**src/rtl/bsram_pkg.sv**
```systemverilog
// bsram_pkg: shared state encoding and default widths for the block RAM burst master
package bsram_pkg;
   localparam int BSRAM_AW = 13;
   localparam int BSRAM_DW = 8;
   localparam int BSRAM_LEN_W = 8;
   typedef enum logic [1:0] {IDLE = 2'd0, WRITE = 2'd1, READ = 2'd2, DRAIN = 2'd3} state_t;
endpackage

```
**src/rtl/bsram_resp_fifo.sv**
```systemverilog
// bsram_resp_fifo: 2-entry response buffer with occupancy count for read credit checks
module bsram_resp_fifo #(
   parameter int W = 9
) (
   input  logic         clk,
   input  logic         reset,
   input  logic         push,
   input  logic [W-1:0] din,
   input  logic         pop,
   output logic [W-1:0] dout,
   output logic [1:0]   count
);
   logic [W-1:0] mem [2];
   logic wp, rp;
   assign dout = mem[rp];
   // storage and pointers; a push and pop in the same cycle leave occupancy unchanged
   always_ff @(posedge clk) begin
      if (reset) begin
         wp <= 1'b0;
         rp <= 1'b0;
         count <= 2'd0;
      end else begin
         if (push) begin
            mem[wp] <= din;
            wp <= ~wp;
         end
         if (pop) rp <= ~rp;
         count <= count + {1'b0, push} - {1'b0, pop};
      end
   end
endmodule

```
**src/rtl/bsram_burst_master.sv**
```systemverilog
// bsram_burst_master: burst read/write initiator for a 1-cycle-latency single-port block RAM
module bsram_burst_master
   import bsram_pkg::*;
#(
   parameter int AW = BSRAM_AW,
   parameter int DW = BSRAM_DW,
   parameter int LEN_W = BSRAM_LEN_W
) (
   input  logic             clk,
   input  logic             reset,
   input  logic             cmd_valid,
   output logic             cmd_ready,
   input  logic             cmd_write,
   input  logic [AW-1:0]    cmd_addr,
   input  logic [LEN_W-1:0] cmd_len,
   input  logic             wr_valid,
   output logic             wr_ready,
   input  logic [DW-1:0]    wr_data,
   output logic             rd_valid,
   input  logic             rd_ready,
   output logic [DW-1:0]    rd_data,
   output logic             rd_last,
   output logic             busy,
   output logic             ram_ce,
   output logic             ram_oce,
   output logic             ram_wre,
   output logic             ram_reset,
   output logic [AW-1:0]    ram_ad,
   output logic [DW-1:0]    ram_din,
   input  logic [DW-1:0]    ram_dout
);
   state_t state;
   logic [AW-1:0] addr;
   logic [LEN_W-1:0] cnt;
   logic in_flight, in_flight_last, wr_fire, issue, pop;
   logic [1:0] fifo_count;
   logic [DW:0] head;

   assign rd_valid = !reset && fifo_count != 2'd0;
   assign pop = rd_valid && rd_ready;
   assign rd_data = head[DW-1:0];
   assign rd_last = rd_valid && head[DW];
   assign cmd_ready = !reset && state == IDLE && !rd_valid;
   assign wr_ready = !reset && state == WRITE;
   assign wr_fire = wr_valid && wr_ready;
   assign issue = !reset && state == READ &&
                  ({1'b0, fifo_count} + {2'b0, in_flight} - {2'b0, pop} < 3'd2);
   assign ram_ce = wr_fire || issue;
   assign ram_wre = wr_fire;
   assign ram_ad = ram_ce ? addr : '0;
   assign ram_din = wr_fire ? wr_data : '0;
   assign ram_oce = 1'b1;
   assign ram_reset = reset;
   assign busy = state != IDLE || rd_valid;

   bsram_resp_fifo #(.W(DW + 1)) u_fifo (
      .clk(clk),
      .reset(reset),
      .push(in_flight),
      .din({in_flight_last, ram_dout}),
      .pop(pop),
      .dout(head),
      .count(fifo_count)
   );

   // burst sequencing: load on accept, step address/count per beat, drain reads before idling
   always_ff @(posedge clk) begin
      if (reset) begin
         state <= IDLE;
         addr <= '0;
         cnt <= '0;
         in_flight <= 1'b0;
         in_flight_last <= 1'b0;
      end else begin
         in_flight <= issue;
         in_flight_last <= issue && cnt == '0;
         if (cmd_valid && cmd_ready) begin
            state <= cmd_write ? WRITE : READ;
            addr <= cmd_addr;
            cnt <= cmd_len;
         end else if (wr_fire || issue) begin
            addr <= addr + AW'(1);
            cnt <= cnt - LEN_W'(1);
            if (cnt == '0) state <= wr_fire ? IDLE : DRAIN;
         end else if (state == DRAIN && !rd_valid && !in_flight) begin
            state <= IDLE;
         end
      end
   end
endmodule
```
**config.mk**
```make
export PLATFORM = ihp-sg13g2
export DESIGN_NAME = bsram_burst_master
export DESIGN_NICKNAME = d
export VERILOG_FILES = /design/src/rtl/bsram_pkg.sv /design/src/rtl/bsram_resp_fifo.sv /design/src/rtl/bsram_burst_master.sv
export SDC_FILE = /design/constraint.sdc
export NUM_CORES = 1
export LEC_CHECK = 0
export ABC_AREA = 0
export BUFFER_PORTS_ARGS = -buffer_cell sg13g2_buf_2
export CORE_MARGIN = 22
export CORE_UTILIZATION = 30
export DETAILED_ROUTE_END_ITERATION = 10
export GPL_TIMING_DRIVEN = 0
export PLACE_DENSITY = 0.53
export SLEW_MARGIN = 30
export SYNTH_ARGS = -nofsm -noshare
export SYNTH_HDL_FRONTEND = slang
export SYNTH_HIERARCHICAL = 1
export SYNTH_SLANG_ARGS = --single-unit
```
**constraint.sdc**
```tcl
create_clock -name clk -period 3 [get_ports clk]
set_input_delay 0.15 -clock clk [delete_from_list [all_inputs] [get_ports clk]]
set_output_delay 0.15 -clock clk [all_outputs]
set_load 0.01 [all_outputs]
```
==> results of run 1 <==
==> per-stage QoR <==
stage	cells	worst slack (ps)
detailed placement	422	1240
finish	431	986
CTS	431	959
global route	431	789
floorplan	324	1870
global placement	403	1620
==> layout by cell type (no fill, tap or decap), types with 2 or more instances in the layout <==
master / instances
a22oi_1: 2
nand3b_1: 2
or3_1: 2
xor2_1: 2
dfrbpq_1: 48
inv_1: 12
buf_4: 15
mux2_1: 29
nand3_1: 7
buf_1: 25
nor3_1: 8
nand2b_1: 2
a21oi_1: 35
nor4_2: 2
nor2b_1: 3
nand4_1: 3
xnor2_1: 18
and2_1: 23
nand2_1: 10
nor2_1: 16
o21ai_1: 24
buf_2: 83
tiehi: 49
==> power by group <==
group	internal [mW]	switching, mW
clock	0.111	0.143
combinational	0.118	0.102
sequential	0.961	0.0317
total	1.19	0.276
==> kinds of logic after synthesis <==
kind of cell,after synthesis,share of synthesized area
multiplexers,29,0.109
AND/OR/NAND/NOR,86,0.167
AO/OA/AOI/OAI,62,0.118
other,2,0.00301
flip-flops,48,0.487
buffers and inverters,30,0.0560
XOR/XNOR,20,0.0601
==> layer usage <==
| metal | part of all wire | wire length (um) | up-vias | GRT usage |
|---|---|---|---|---|
| Metal5 | 0.00018 | 2 | - | 0 |
| Metal1 | - | - | 1250 | - |
| Metal4 | 0.037 | 402 | 2 | 0.00157 |
| Metal3 | 0.48 | 5220 | 35 | 0.0879 |
| Metal2 | 0.48 | 5250 | 973 | 0.125 |
==> registers in the layout, indices dropped and copies added (netlist names), named ones only <==
signal,cells
addr,13
cnt,8
in_flight,1
in_flight_last,1
state,2
u_fifo/count,2
u_fifo/mem,18
u_fifo/rp,1
u_fifo/wp,1
==> worst max-delay path by stage <==
stage,from,endpoint,slack [ps],cells past startpoint
after CTS,in_flight$_SDFF_PP0_,ram_ad[10],960,12
after global routing,in_flight$_SDFF_PP0_,ram_ad[7],790,12
final,in_flight$_SDFF_PP0_,ram_ad[10],990,12
after detailed placement,in_flight$_SDFF_PP0_,ram_ad[5],1240,12
after floorplan,in_flight$_SDFF_PP0_,ram_ad[10],1870,8
after global placement,in_flight$_SDFF_PP0_,ram_ad[5],1620,9
==> final cells by class <==
cell class | count | area, um2 | area share
plain buffers | 18 | 205 | 0.0333
repair buffers | 98 | 855 | 0.139
tie cells | 49 | 356 | 0.0578
multi-input cells | 197 | 2190 | 0.356
clock buffers | 9 | 131 | 0.0212
inverters | 12 | 65.3 | 0.0106
flip-flops and latches | 48 | 2350 | 0.382
==> worst reg2reg max path, stage delays in order (launching register included) <==
cell,delay [ps]
dfrbpq_1,190
buf_1,160
nor2b_1,150
o21ai_1,70
nand3_1,60
buf_4,100
buf_4,90
buf_1,180
a21oi_1,150
xnor2_1,130
a21oi_1,90
==> results.md, run 1 <==
* Nets at approximately 480
* PortBufs at a little under 80
* Hold Buf Count CTS at 0
* Setup crit start kind: register
* Worst EP arrival at 1860 ps
* Total design power at between 1 and 1.5 mW
* Most used cell, CP: buf_1
* DIE AREA at slightly below 30000 um2
* Post_cts resized at 0
* DRC at 0
* Register area share after synthesis at 0.487
* Setup TNS at 0 ps
* R2r endpoint: addr[6]$_SDFFE_PP0P_
* F_max at between 400 and 500 MHz
* Via total after detailed routing at around 2300
* Worst min-delay path startpoint: reset
* Min Clock Period, post-route at a little over 2000 ps
* Placed Area at ~6000 um2
* Root Driver: buf_4
* Syn Area/Cell at 17.4 um2
* H-tree depth at 3
* Slew margin rel. at 0.881
* Drt first-iter violations at 45
* Count of cell types in the netlist at 34
* Ys Warns at 4
* Die W at 171 um
* DRT antenna net count at 0
* Post-Route WL at about 11000 um
* Hold WC Path Type: input port to register
* Total track usage at 0.0526
* Dpl hpwl at 8910 um
* Fin area at around 6000 um2
* Critical R2R Launch: in_flight$_SDFF_PP0_
* Worst-Margin Slew at between 200 and 300 ps
* WHS Endpoint: u_fifo/rp$_SDFFE_PP0P_
* Max stage delay on crit path at ~190 ps
* Yosys top cell area share at 0.487
* Worst-path clk slew at approximately 50 ps
* Final worst-path cycle share at 0.671
* Family with the most delay on the worst path: buffers and inverters
* RSZ-0062 raised after global routing: no
* First-pass GRT wire length at 16800 um
* Share of layout cells above drive strength 1 at 0.244
* P_leak at 630 nW
* Cell count after synthesis at 277
* Cell Area, Synth at about 4800 um2
* Total grt overflow at 0
* Worst EP required at ~2900 ps
* I/O pin count at 81
* Die height at approximately 170 um
* Post-CTS setup buffer count at 0
* Crit path cell chain: buf_1 -> nor2b_1 -> o21ai_1 -> nand3_1 -> buf_4 -> buf_4 -> buf_1 -> nand2_2 -> buf_2 -> buf_1 -> and2_1 -> buf_2
* Buf/Inv on CP at 7
* Most common cell in the netlist: dfrbpq_1
* Site Rows at 33
* Max-fanout violation count at 0
* Clk sinks at between 40 and 50
* Drt wl/cell at between 20 and 30 um
* Slowest-stage cell, CP: dfrbpq_1
* R2R setup slack at around 1500 ps
* GP Congestion at ~0.59
* Area grow syn2layout at 27.5%
* Crit end category: output pin
* Hold Path Cell Cnt at 2
* Post-route core utilization at 0.389
* TritonCTS clock tree: built
* Count of final max-slew check failures at 0
* Max clock buf depth at 2
* Yosys reg bits at 48
* Most area-hungry cell type in the Yosys netlist: dfrbpq_1
* # Taps at 0
* Synth cell count leaders: dfrbpq_1 (48), a21oi_1 (35), mux2_1 (29)
* Final Hold Fails at 0
* Via/cell ratio at 5.24
* ANT cells at 0
* Vias in the first global route at between 2000 and 3000
* Status: complete, no violations
* # setup viols final at 0
* Clock latency at the later pin of the worst-skew pair at 230 ps
* Power per cell area at roughly 240 nW/um2
* Fillers at slightly above 1000
* Drt pass-1 iters at 4
* Clock buffer count from CTS at 9
* Reg2reg path depth at 10
* Synth Flop Type: dfrbpq_1
* Worst IR drop on VDD at 2770 uV
* Initial antenna violation count at 0
* Core box area at 15800 um2
* Clk_skew at roughly 7 ps
* Starting Density at 0.305
* Synth area leaders: dfrbpq_1 (49%), mux2_1 (11%), a21oi_1 (6.6%)
* Crit-path max FO at 8
* Max_cap viols at 0
* Largest net degree at the start of global routing at 9
* Critical path class: register to output pin
* Fin Hold WS at 58.0 ps
Power figures use the tool's default switching activity.
==> run 2, diff against run 1 <==
--- a/config.mk
+++ b/config.mk
@@ -5,13 +5,13 @@
 export SDC_FILE = /design/constraint.sdc
 export NUM_CORES = 1
 export LEC_CHECK = 0
-export ABC_AREA = 0
+export ABC_AREA = 1
 export BUFFER_PORTS_ARGS = -buffer_cell sg13g2_buf_2
 export CORE_MARGIN = 22
 export CORE_UTILIZATION = 30
 export DETAILED_ROUTE_END_ITERATION = 10
 export GPL_TIMING_DRIVEN = 0
-export PLACE_DENSITY = 0.53
+export PLACE_DENSITY = 0.55
 export SLEW_MARGIN = 30
 export SYNTH_ARGS = -nofsm -noshare
 export SYNTH_HDL_FRONTEND = slang
==> constraint.sdc (replaced) <==
create_clock -name clk -period 1.8 [get_ports clk]
set_input_delay 0.09 -clock clk [delete_from_list [all_inputs] [get_ports clk]]
set_output_delay 0.09 -clock clk [all_outputs]
set_load 0.01 [all_outputs]
==> run 2 against run 1 <==
  * Register-to-register slack lost 1300 ps
  * Area after synthesis is 4.7% higher
  * Worst hold slack lost 26 ps
  * Synthesized cell count up 27%
  * Setup slack got worse by 800 ps
  * Final cell count grew 18%
  * Sequential power increased by 110%
  * Design area is 4.1% higher
  * Wire length rose by 12%
  * Global-route usage increased by 0.25 points
  * Non-clock buffer count is the same
  * Die area is 3.5% higher
==> results.md, run 2 <==
* Drt first-iter violations at 89 (+98%)
* WHS Endpoint: addr[9]$_SDFFE_PP0P_
* Most common cell in the netlist: nand2_1
* Via total after detailed routing at 2638 (+17%)
* Register area share after synthesis at 0.465 (-0.0220)
* Global-route Metal2 utilization at 0.139 (+0.0144)
* Cell Area, Synth at 5060 um2 (+4.7%)
* Synth Flop Type: dfrbpq_1
* Initial antenna violation count at 0 (unchanged)
* F_max at just over 600 MHz
* R2R setup slack at 190 ps (-1320 ps)
* Hold Buf Count CTS at 0 (unchanged)
* Fillers at 1099 (+8.2%)
* Worst-Margin Slew at 262 ps (-36.6 ps)
* Max-fanout violation count at 0 (unchanged)
* Drt pass-1 iters at 4 (unchanged)
* Setup TNS at 0 ps (unchanged)
* Via/cell ratio at 5.19 (-0.97%)
* TritonCTS clock tree: built
* Yosys reg bits at 48 (unchanged)
* Critical path class: register to register
* First-pass GRT wire length at 18700 um (+11%)
* H-tree depth at 3 (unchanged)
* ANT cells at 0 (unchanged)
* Metal4 usage at 0.000898 (-0.000674)
* Clk_skew at 5.72 ps (-1.17 ps)
* Total track usage at 0.0550 (+0.00249)
* DRC at 0 (unchanged)
* Max clock buf depth at 2 (unchanged)
* Die W at 174 um (+1.7%)
* Final setup margin at 189 ps (-797 ps)
* Hold Path Cell Cnt at 3 (+1)
* Worst EP arrival at 1720 ps (-140 ps)
* DRT antenna net count at 0 (unchanged)
* R2r endpoint: addr[3]$_SDFFE_PP0P_
* Clock buffer count from CTS at 9 (unchanged)
* Metal3 usage in global routing at 0.0862 (-0.00171)
* Most frequent cells in the layout: buf_2 (82), nand2_1 (56), tiehi (49)
* Switching power at 1.09 mW (+300%)
* Power Internal at 2.64 mW (+120%)
* # Taps at 0 (unchanged)
* Top Registers: u_fifo/mem (18), addr (13), cnt (8)
* Syn Area/Cell at 14.3 um2 (-18%)
* Clk sinks at 48 (unchanged)
* # setup viols final at 0 (unchanged)
* Max reg flops at 18 (unchanged)
* Final worst-path cycle share at 0.895
* Vias in the first global route at 2748 (+9.5%)
* Root Driver: buf_4
* Worst-path clk slew at 50 ps (about the same)
* Gr busiest metal: Metal2
* Worst IR drop on VDD at 26700 uV (+860%)
* Status: complete, no violations
* Largest net degree at the start of global routing at 9 (unchanged)
* P_leak at 663 nW (+5.3%)
* Final Hold Fails at 0 (unchanged)
* Reg with most FFs: u_fifo/mem
* Reg2reg path depth at 14 (+4)
* Share of power burned in registers at 0.548 (-0.129)
* Min Clock Period, post-route at roughly 1600 ps
* Core box area at 16700 um2 (+5.4%)
* Worst EP required at 1910 ps (-940 ps)
* PortBufs at 79 (unchanged)
* Clock Power Share at 0.115 (-0.058)
* RSZ-0062 raised after global routing: no
* Setup slack at placement at -229 ps (-1470 ps)
* Crit end category: register
* Dpl hpwl at 9820 um (+10%)
* Yosys top cell area share at 0.465 (-0.0220)
* GP Congestion at 0.525 (-11%)
* Crit-path max FO at 8 (unchanged)
* Commonest non-fill, non-tap cell in the layout: buf_2
* Critical R2R Launch: u_fifo/count[0]$_SDFF_PP0_
* Nets at 553 (+16%)
* DIE AREA at 30200 um2 (+3.5%)
* Share of layout cells above drive strength 1 at 0.219 (-0.0251)
* I/O pin count at 81 (unchanged)
* Count of final max-slew check failures at 0 (unchanged)
* Hold WC Path Type: input port to register
* Ys Warns at 4 (unchanged)
* Power per cell area at 583 nW/um2 (+140%)
* Starting Density at 0.304 (-0.00185)
* Site Rows at 34 (+3.0%)
* Count of cell types in the netlist at 28 (-18%)
* Post-Route WL at 12200 um (+12%)
* Drt wl/cell at 24.0 um (-5.0%)
* Synth area leaders: dfrbpq_1 (47%), nand2_1 (8.0%), o21ai_1 (7.4%)
* Most area-hungry cell type in the Yosys netlist: dfrbpq_1
* Setup crit start kind: register
* Combinational share of power at 0.338 (+0.188)
* Slew margin rel. at 0.895 (+0.0146)
* Clock latency at the later pin of the worst-skew pair at 230 ps (about the same)
* Switching Share at 0.293 (+0.105)
* Synth cell count leaders: nand2_1 (56), dfrbpq_1 (48), o21ai_1 (41)
* Worst min-delay path startpoint: cmd_addr[9]
* Max_cap viols at 0 (unchanged)
* Die height at 174 um (+1.7%)
* Area grow syn2layout at 26.7%
* Total grt overflow at 0 (unchanged)
* Cell count after synthesis at 353 (+27%)
## run 2: changes by cell type after synthesis, sizes merged, moves of 13 or more
cell	before	now
nor2b	3	24
and2	23	0
xnor2	18	5
nand2	11	59
o21ai	24	41
mux2	29	9
inv	12	41
nor2	17	30
## run 2: power groups by stage
stage               Sequential (mW)  Combinational [mW]  Clock [mW]
finish                         2.04                1.26       0.428
global route                   2.07                1.42       0.482
CTS                            2.04                1.26       0.444
detailed placement             2.07                1.24           0
global placement               2.05                1.19           0
floorplan                      2.03               0.863           0
## run 2: repair_timing
item	CTS	global route
resized for setup	1	6
setup endpoints to repair	18	20
pin swaps	2	4
setup buffers	4	1
## run 2: worst max-delay path: stages, from the launching register on
cell,delay (ps)
dfrbpq_2,230
nor2_2,60
nor2_2,110
nand3_1,130
nand2_1,60
nand2_1,60
nand2_2,80
nand2_2,80
buf_1,100
nor2_2,120
inv_4,90
buf_8,90
buf_2,130
o21ai_1,110
a21oi_1,50
## run 2: layout make-up
cell class / count / area [um2] / share of cell area
tie: 49 / 356 / 0.0555
timing repair buffer: 100 / 880 / 0.137
buffer: 16 / 210 / 0.0329
clock buffer: 9 / 131 / 0.0204
inverter: 41 / 236 / 0.0368
multi-input combinational: 245 / 2240 / 0.349
sequential: 48 / 2360 / 0.368
## run 2: cells by family (layout without fill, tap and decap cells)
group	count (synthesis)	in the layout	share of synthesized area
other	2	49	0.00287
XOR/XNOR	8	8	0.0230
flip-flops	48	48	0.465
AO/OA/AOI/OAI	83	83	0.150
buffers and inverters	58	166	0.0893
multiplexers	9	9	0.0323
AND/OR/NAND/NOR	145	145	0.238
## run 2: through the flow
step | hold WS, ps | cell area, um2 | std cells | utilization | power [mW]
final | 31.9 | 6410 | 508 | 0.385 | 3.73
after global placement | 274 | 6110 | 479 | 0.367 | 3.24
after CTS | 20.9 | 6390 | 508 | 0.384 | 3.75
after global routing | 10.9 | 6410 | 508 | 0.385 | 3.97
after floorplan | 143 | 5400 | 400 | - | 2.89
after detailed placement | 276 | 6230 | 495 | 0.374 | 3.31
## run 2: worst max path at each step
stage | from | to | slack (ps)
detailed placement | reset | addr[3]$_SDFFE_PP0P_ | -230
global route | u_fifo/count[0]$_SDFF_PP0_ | addr[3]$_SDFFE_PP0P_ | 20
floorplan | u_fifo/count[0]$_SDFF_PP0_ | addr[9]$_SDFFE_PP0P_ | 440
CTS | u_fifo/count[0]$_SDFF_PP0_ | ram_ad[9] | 10
finish | u_fifo/count[0]$_SDFF_PP0_ | addr[3]$_SDFFE_PP0P_ | 190
global placement | u_fifo/count[0]$_SDFF_PP0_ | addr[9]$_SDFFE_PP0P_ | 100
## run 2: metal layers
metal | up-vias | routed length [um]
Metal1 | 1447 | -
Metal2 | 1158 | 6730
Metal3 | 33 | 5300
Metal4 | 0 | 155
Metal5 | - | 0
==> run 3, diff against run 2 <==
==> constraint.sdc (replaced) <==
create_clock -name clk -period 1.8 [get_ports clk]
set_input_delay 0.18 -clock clk [delete_from_list [all_inputs] [get_ports clk]]
set_output_delay 0.18 -clock clk [all_outputs]
set_load 0.01 [all_outputs]
==> run 3 against run 2 <==
  * Design area rose by 1.1%
  * Register-to-register slack barely moved
  * Setup slack got worse by 7.3 ps
  * Utilization is 0.44 points higher
  * Total power is 0.65% higher
  * Fmax is 0.45% lower
  * Final cell count up 1.4%
  * Highest routed layer unchanged
==> results.md, run 3 (synthesis gave the netlist of run 2 again) <==
* Via/cell ratio at 5.10 (-1.7%)
* Die height at 174 um (unchanged)
* Fin area at 6480 um2 (+1.1%)
* # placed instances at 495 (unchanged)
* Most used cell, CP: buf_1
* DRT antenna net count at 0 (unchanged)
* ANT cells at 0 (unchanged)
* Largest net degree at the start of global routing at 9 (unchanged)
* Worst-path clk slew at 50 ps (about the same)
* Crit path cell chain: nor2_2 -> nor2_2 -> nand3_1 -> nand2_1 -> nand2_1 -> nand2_2 -> nand2_2 -> buf_1 -> buf_1 -> buf_1 -> buf_8 -> buf_2
* Clk_skew at 5.35 ps (-0.376 ps)
* Vias in the first global route at 2747 (-0.036%)
* PortBufs at 79 (unchanged)
* Area grow syn2layout at 28.1%
* Die W at 174 um (unchanged)
* Layout Cells excl Fill at 515 (+1.4%)
* Site Rows at 34 (unchanged)
* Global-route Metal2 utilization at 0.138 (-0.00180)
* Final setup margin at 182 ps (-7.31 ps)
* Final worst-path cycle share at 0.899 (+0.00406)
* Via total after detailed routing at 2629 (-0.34%)
* Total grt overflow at 0 (unchanged)
* Hold Path Cell Cnt at 3 (unchanged)
* Drt first-iter violations at 104 (+17%)
* Final Hold Fails at 0 (unchanged)
* Count of final max-slew check failures at 0 (unchanged)
* Crit end category: output pin
* Post-Route WL at 12100 um (-0.30%)
* Clk sinks at 48 (unchanged)
* Gr busiest metal: Metal2
* Slowest-stage cell, CP: dfrbpq_2
* Setup crit start kind: register
* Fillers at 1094 (-0.45%)
* Nets at 560 (+1.3%)
* Worst EP arrival at 1440 ps (-280 ps)
* Reg2reg path depth at 13 (-1)
* # Taps at 0 (unchanged)
* WHS Endpoint: addr[9]$_SDFFE_PP0P_
* TritonCTS clock tree: built
* Total design power at 3.76 mW (+0.65%)
* Drt pass-1 iters at 4 (unchanged)
* Min Clock Period, post-route at 1620 ps (+7.31 ps)
* Slew margin rel. at 0.893 (-0.00195)
* Critical R2R Launch: u_fifo/count[0]$_SDFF_PP0_
* Hold Buf Count CTS at 0 (unchanged)
* Drt wl/cell at 23.6 um (-1.7%)
* Reg with most FFs: u_fifo/mem
* I/O pin count at 81 (unchanged)
* DIE AREA at 30200 um2 (unchanged)
* Share of layout cells above drive strength 1 at 0.217 (-0.00103)
* Total area of sequential cells at 2360 um2 (unchanged)
* Max-fanout violation count at 0 (unchanged)
* Max_cap viols at 0 (unchanged)
* Most frequent cells in the layout: buf_2 (81), nand2_1 (55), tiehi (49)
* H-tree depth at 3 (unchanged)
* Crit-path max FO at 6 (-2)
* Top Registers: u_fifo/mem (18), addr (13), cnt (8)
* Worst min-delay path startpoint: cmd_addr[9]
* Max reg flops at 18 (unchanged)
* Multi-input logic area at 2240 um2 (+0.16%)
* Buf/Inv on CP at 5 (+1)
* Status: complete, no violations
* Post-route core utilization at 0.389 (+0.00436)
* Worst EP required at 1620 ps (-290 ps)
* Commonest non-fill, non-tap cell in the layout: buf_2
* Clock latency at the later pin of the worst-skew pair at 230 ps (about the same)
* Metal4 usage at 0.000599 (-0.000299)
* Power per cell area at 580 nW/um2 (-0.47%)
* Starting Density at 0.304 (unchanged)
* Setup slack at placement at -319 ps (-90.0 ps)
* R2r endpoint: addr[3]$_SDFFE_PP0P_
* Placed Area at 6230 um2 (unchanged)
* GP Congestion at 0.525 (unchanged)
* Setup TNS at 0 ps (unchanged)
* F_max at 618 MHz (-0.45%)
* Critical Path Start: u_fifo/count[0]$_SDFF_PP0_
* Hold WC Path Type: input port to register
* Max clock buf depth at 2 (unchanged)
* # setup viols final at 0 (unchanged)
* P_leak at 660 nW (-0.48%)
* DRC at 0 (unchanged)
* Family with the most delay on the worst path: simple AND/OR/NAND/NOR gates
* Clock buffer count from CTS at 9 (unchanged)
* Dpl hpwl at 9820 um (unchanged)
* Worst-Margin Slew at 267 ps (+4.89 ps)
* Critical path class: register to output pin
* Metal3 usage in global routing at 0.0863 (+0.000114)
* Fin Hold WS at 125 ps (+92.9 ps)
* R2R setup slack at 200 ps (about the same)
* RSZ-0062 raised after global routing: no
* Core box area at 16700 um2 (unchanged)
* Max stage delay on crit path at 230 ps (about the same)
* First-pass GRT wire length at 18600 um (-0.54%)
* Root Driver: buf_4
* Worst IR drop on VDD at 26700 uV (+0.21%)
* Initial antenna violation count at 0 (unchanged)
* Total track usage at 0.0546 (-0.000422)
[run 3: final cells by class]
cell class | count | share of cell area
Sequential cell | 48 | 0.363
Multi-Input combinational cell | 245 | 0.346
Timing Repair Buffer | 107 | 0.146
Tie cell | 49 | 0.0549
Inverter | 41 | 0.0370
Buffer | 16 | 0.0325
Clock buffer | 9 | 0.0202
[run 3: routing by layer]
layer   vias to the layer above  wire length [um]
Metal5                        -                 0
Metal4                        0               183
Metal3                       30              5270
Metal2                     1136              6690
Metal1                     1463                 -
[run 3: worst max-delay path by stage]
stage                                end  slack (ps)  cells after the start
finish                            ram_ce         180                     12
detailed placement  addr[3]$_SDFFE_PP0P_        -320                     14
floorplan           addr[9]$_SDFFE_PP0P_         440                     12
CTS                            ram_ad[9]           8                     11
global route                      ram_ce          20                     12
global placement               ram_ad[1]          20                     11
[run 3: worst register-to-register path, stage by stage (launching register included)]
cell	delay, ps
dfrbpq_2	230
nor2_2	60
nor2_2	80
nand3_1	120
nand2_1	50
nand2_1	60
nand2_2	80
nand2_2	130
nor2_2	190
inv_4	100
buf_8	100
buf_2	130
o21ai_1	110
a21oi_1	50
[run 3: power by group]
| part | switching (mW) | internal, mW |
|---|---|---|
| registers | 0.147 | 1.90 |
| clock network | 0.240 | 0.184 |
| logic | 0.708 | 0.580 |
[run 3: repair_timing]
| item | in CTS | in global routing |
|---|---|---|
| endpoints found under the setup margin | 20 | 20 |
| resized for setup | 3 | 7 |
| setup buffers | 2 | 10 |
| pin swaps | 1 | 5 |
| endpoints found under the hold margin | 0 | 0 |
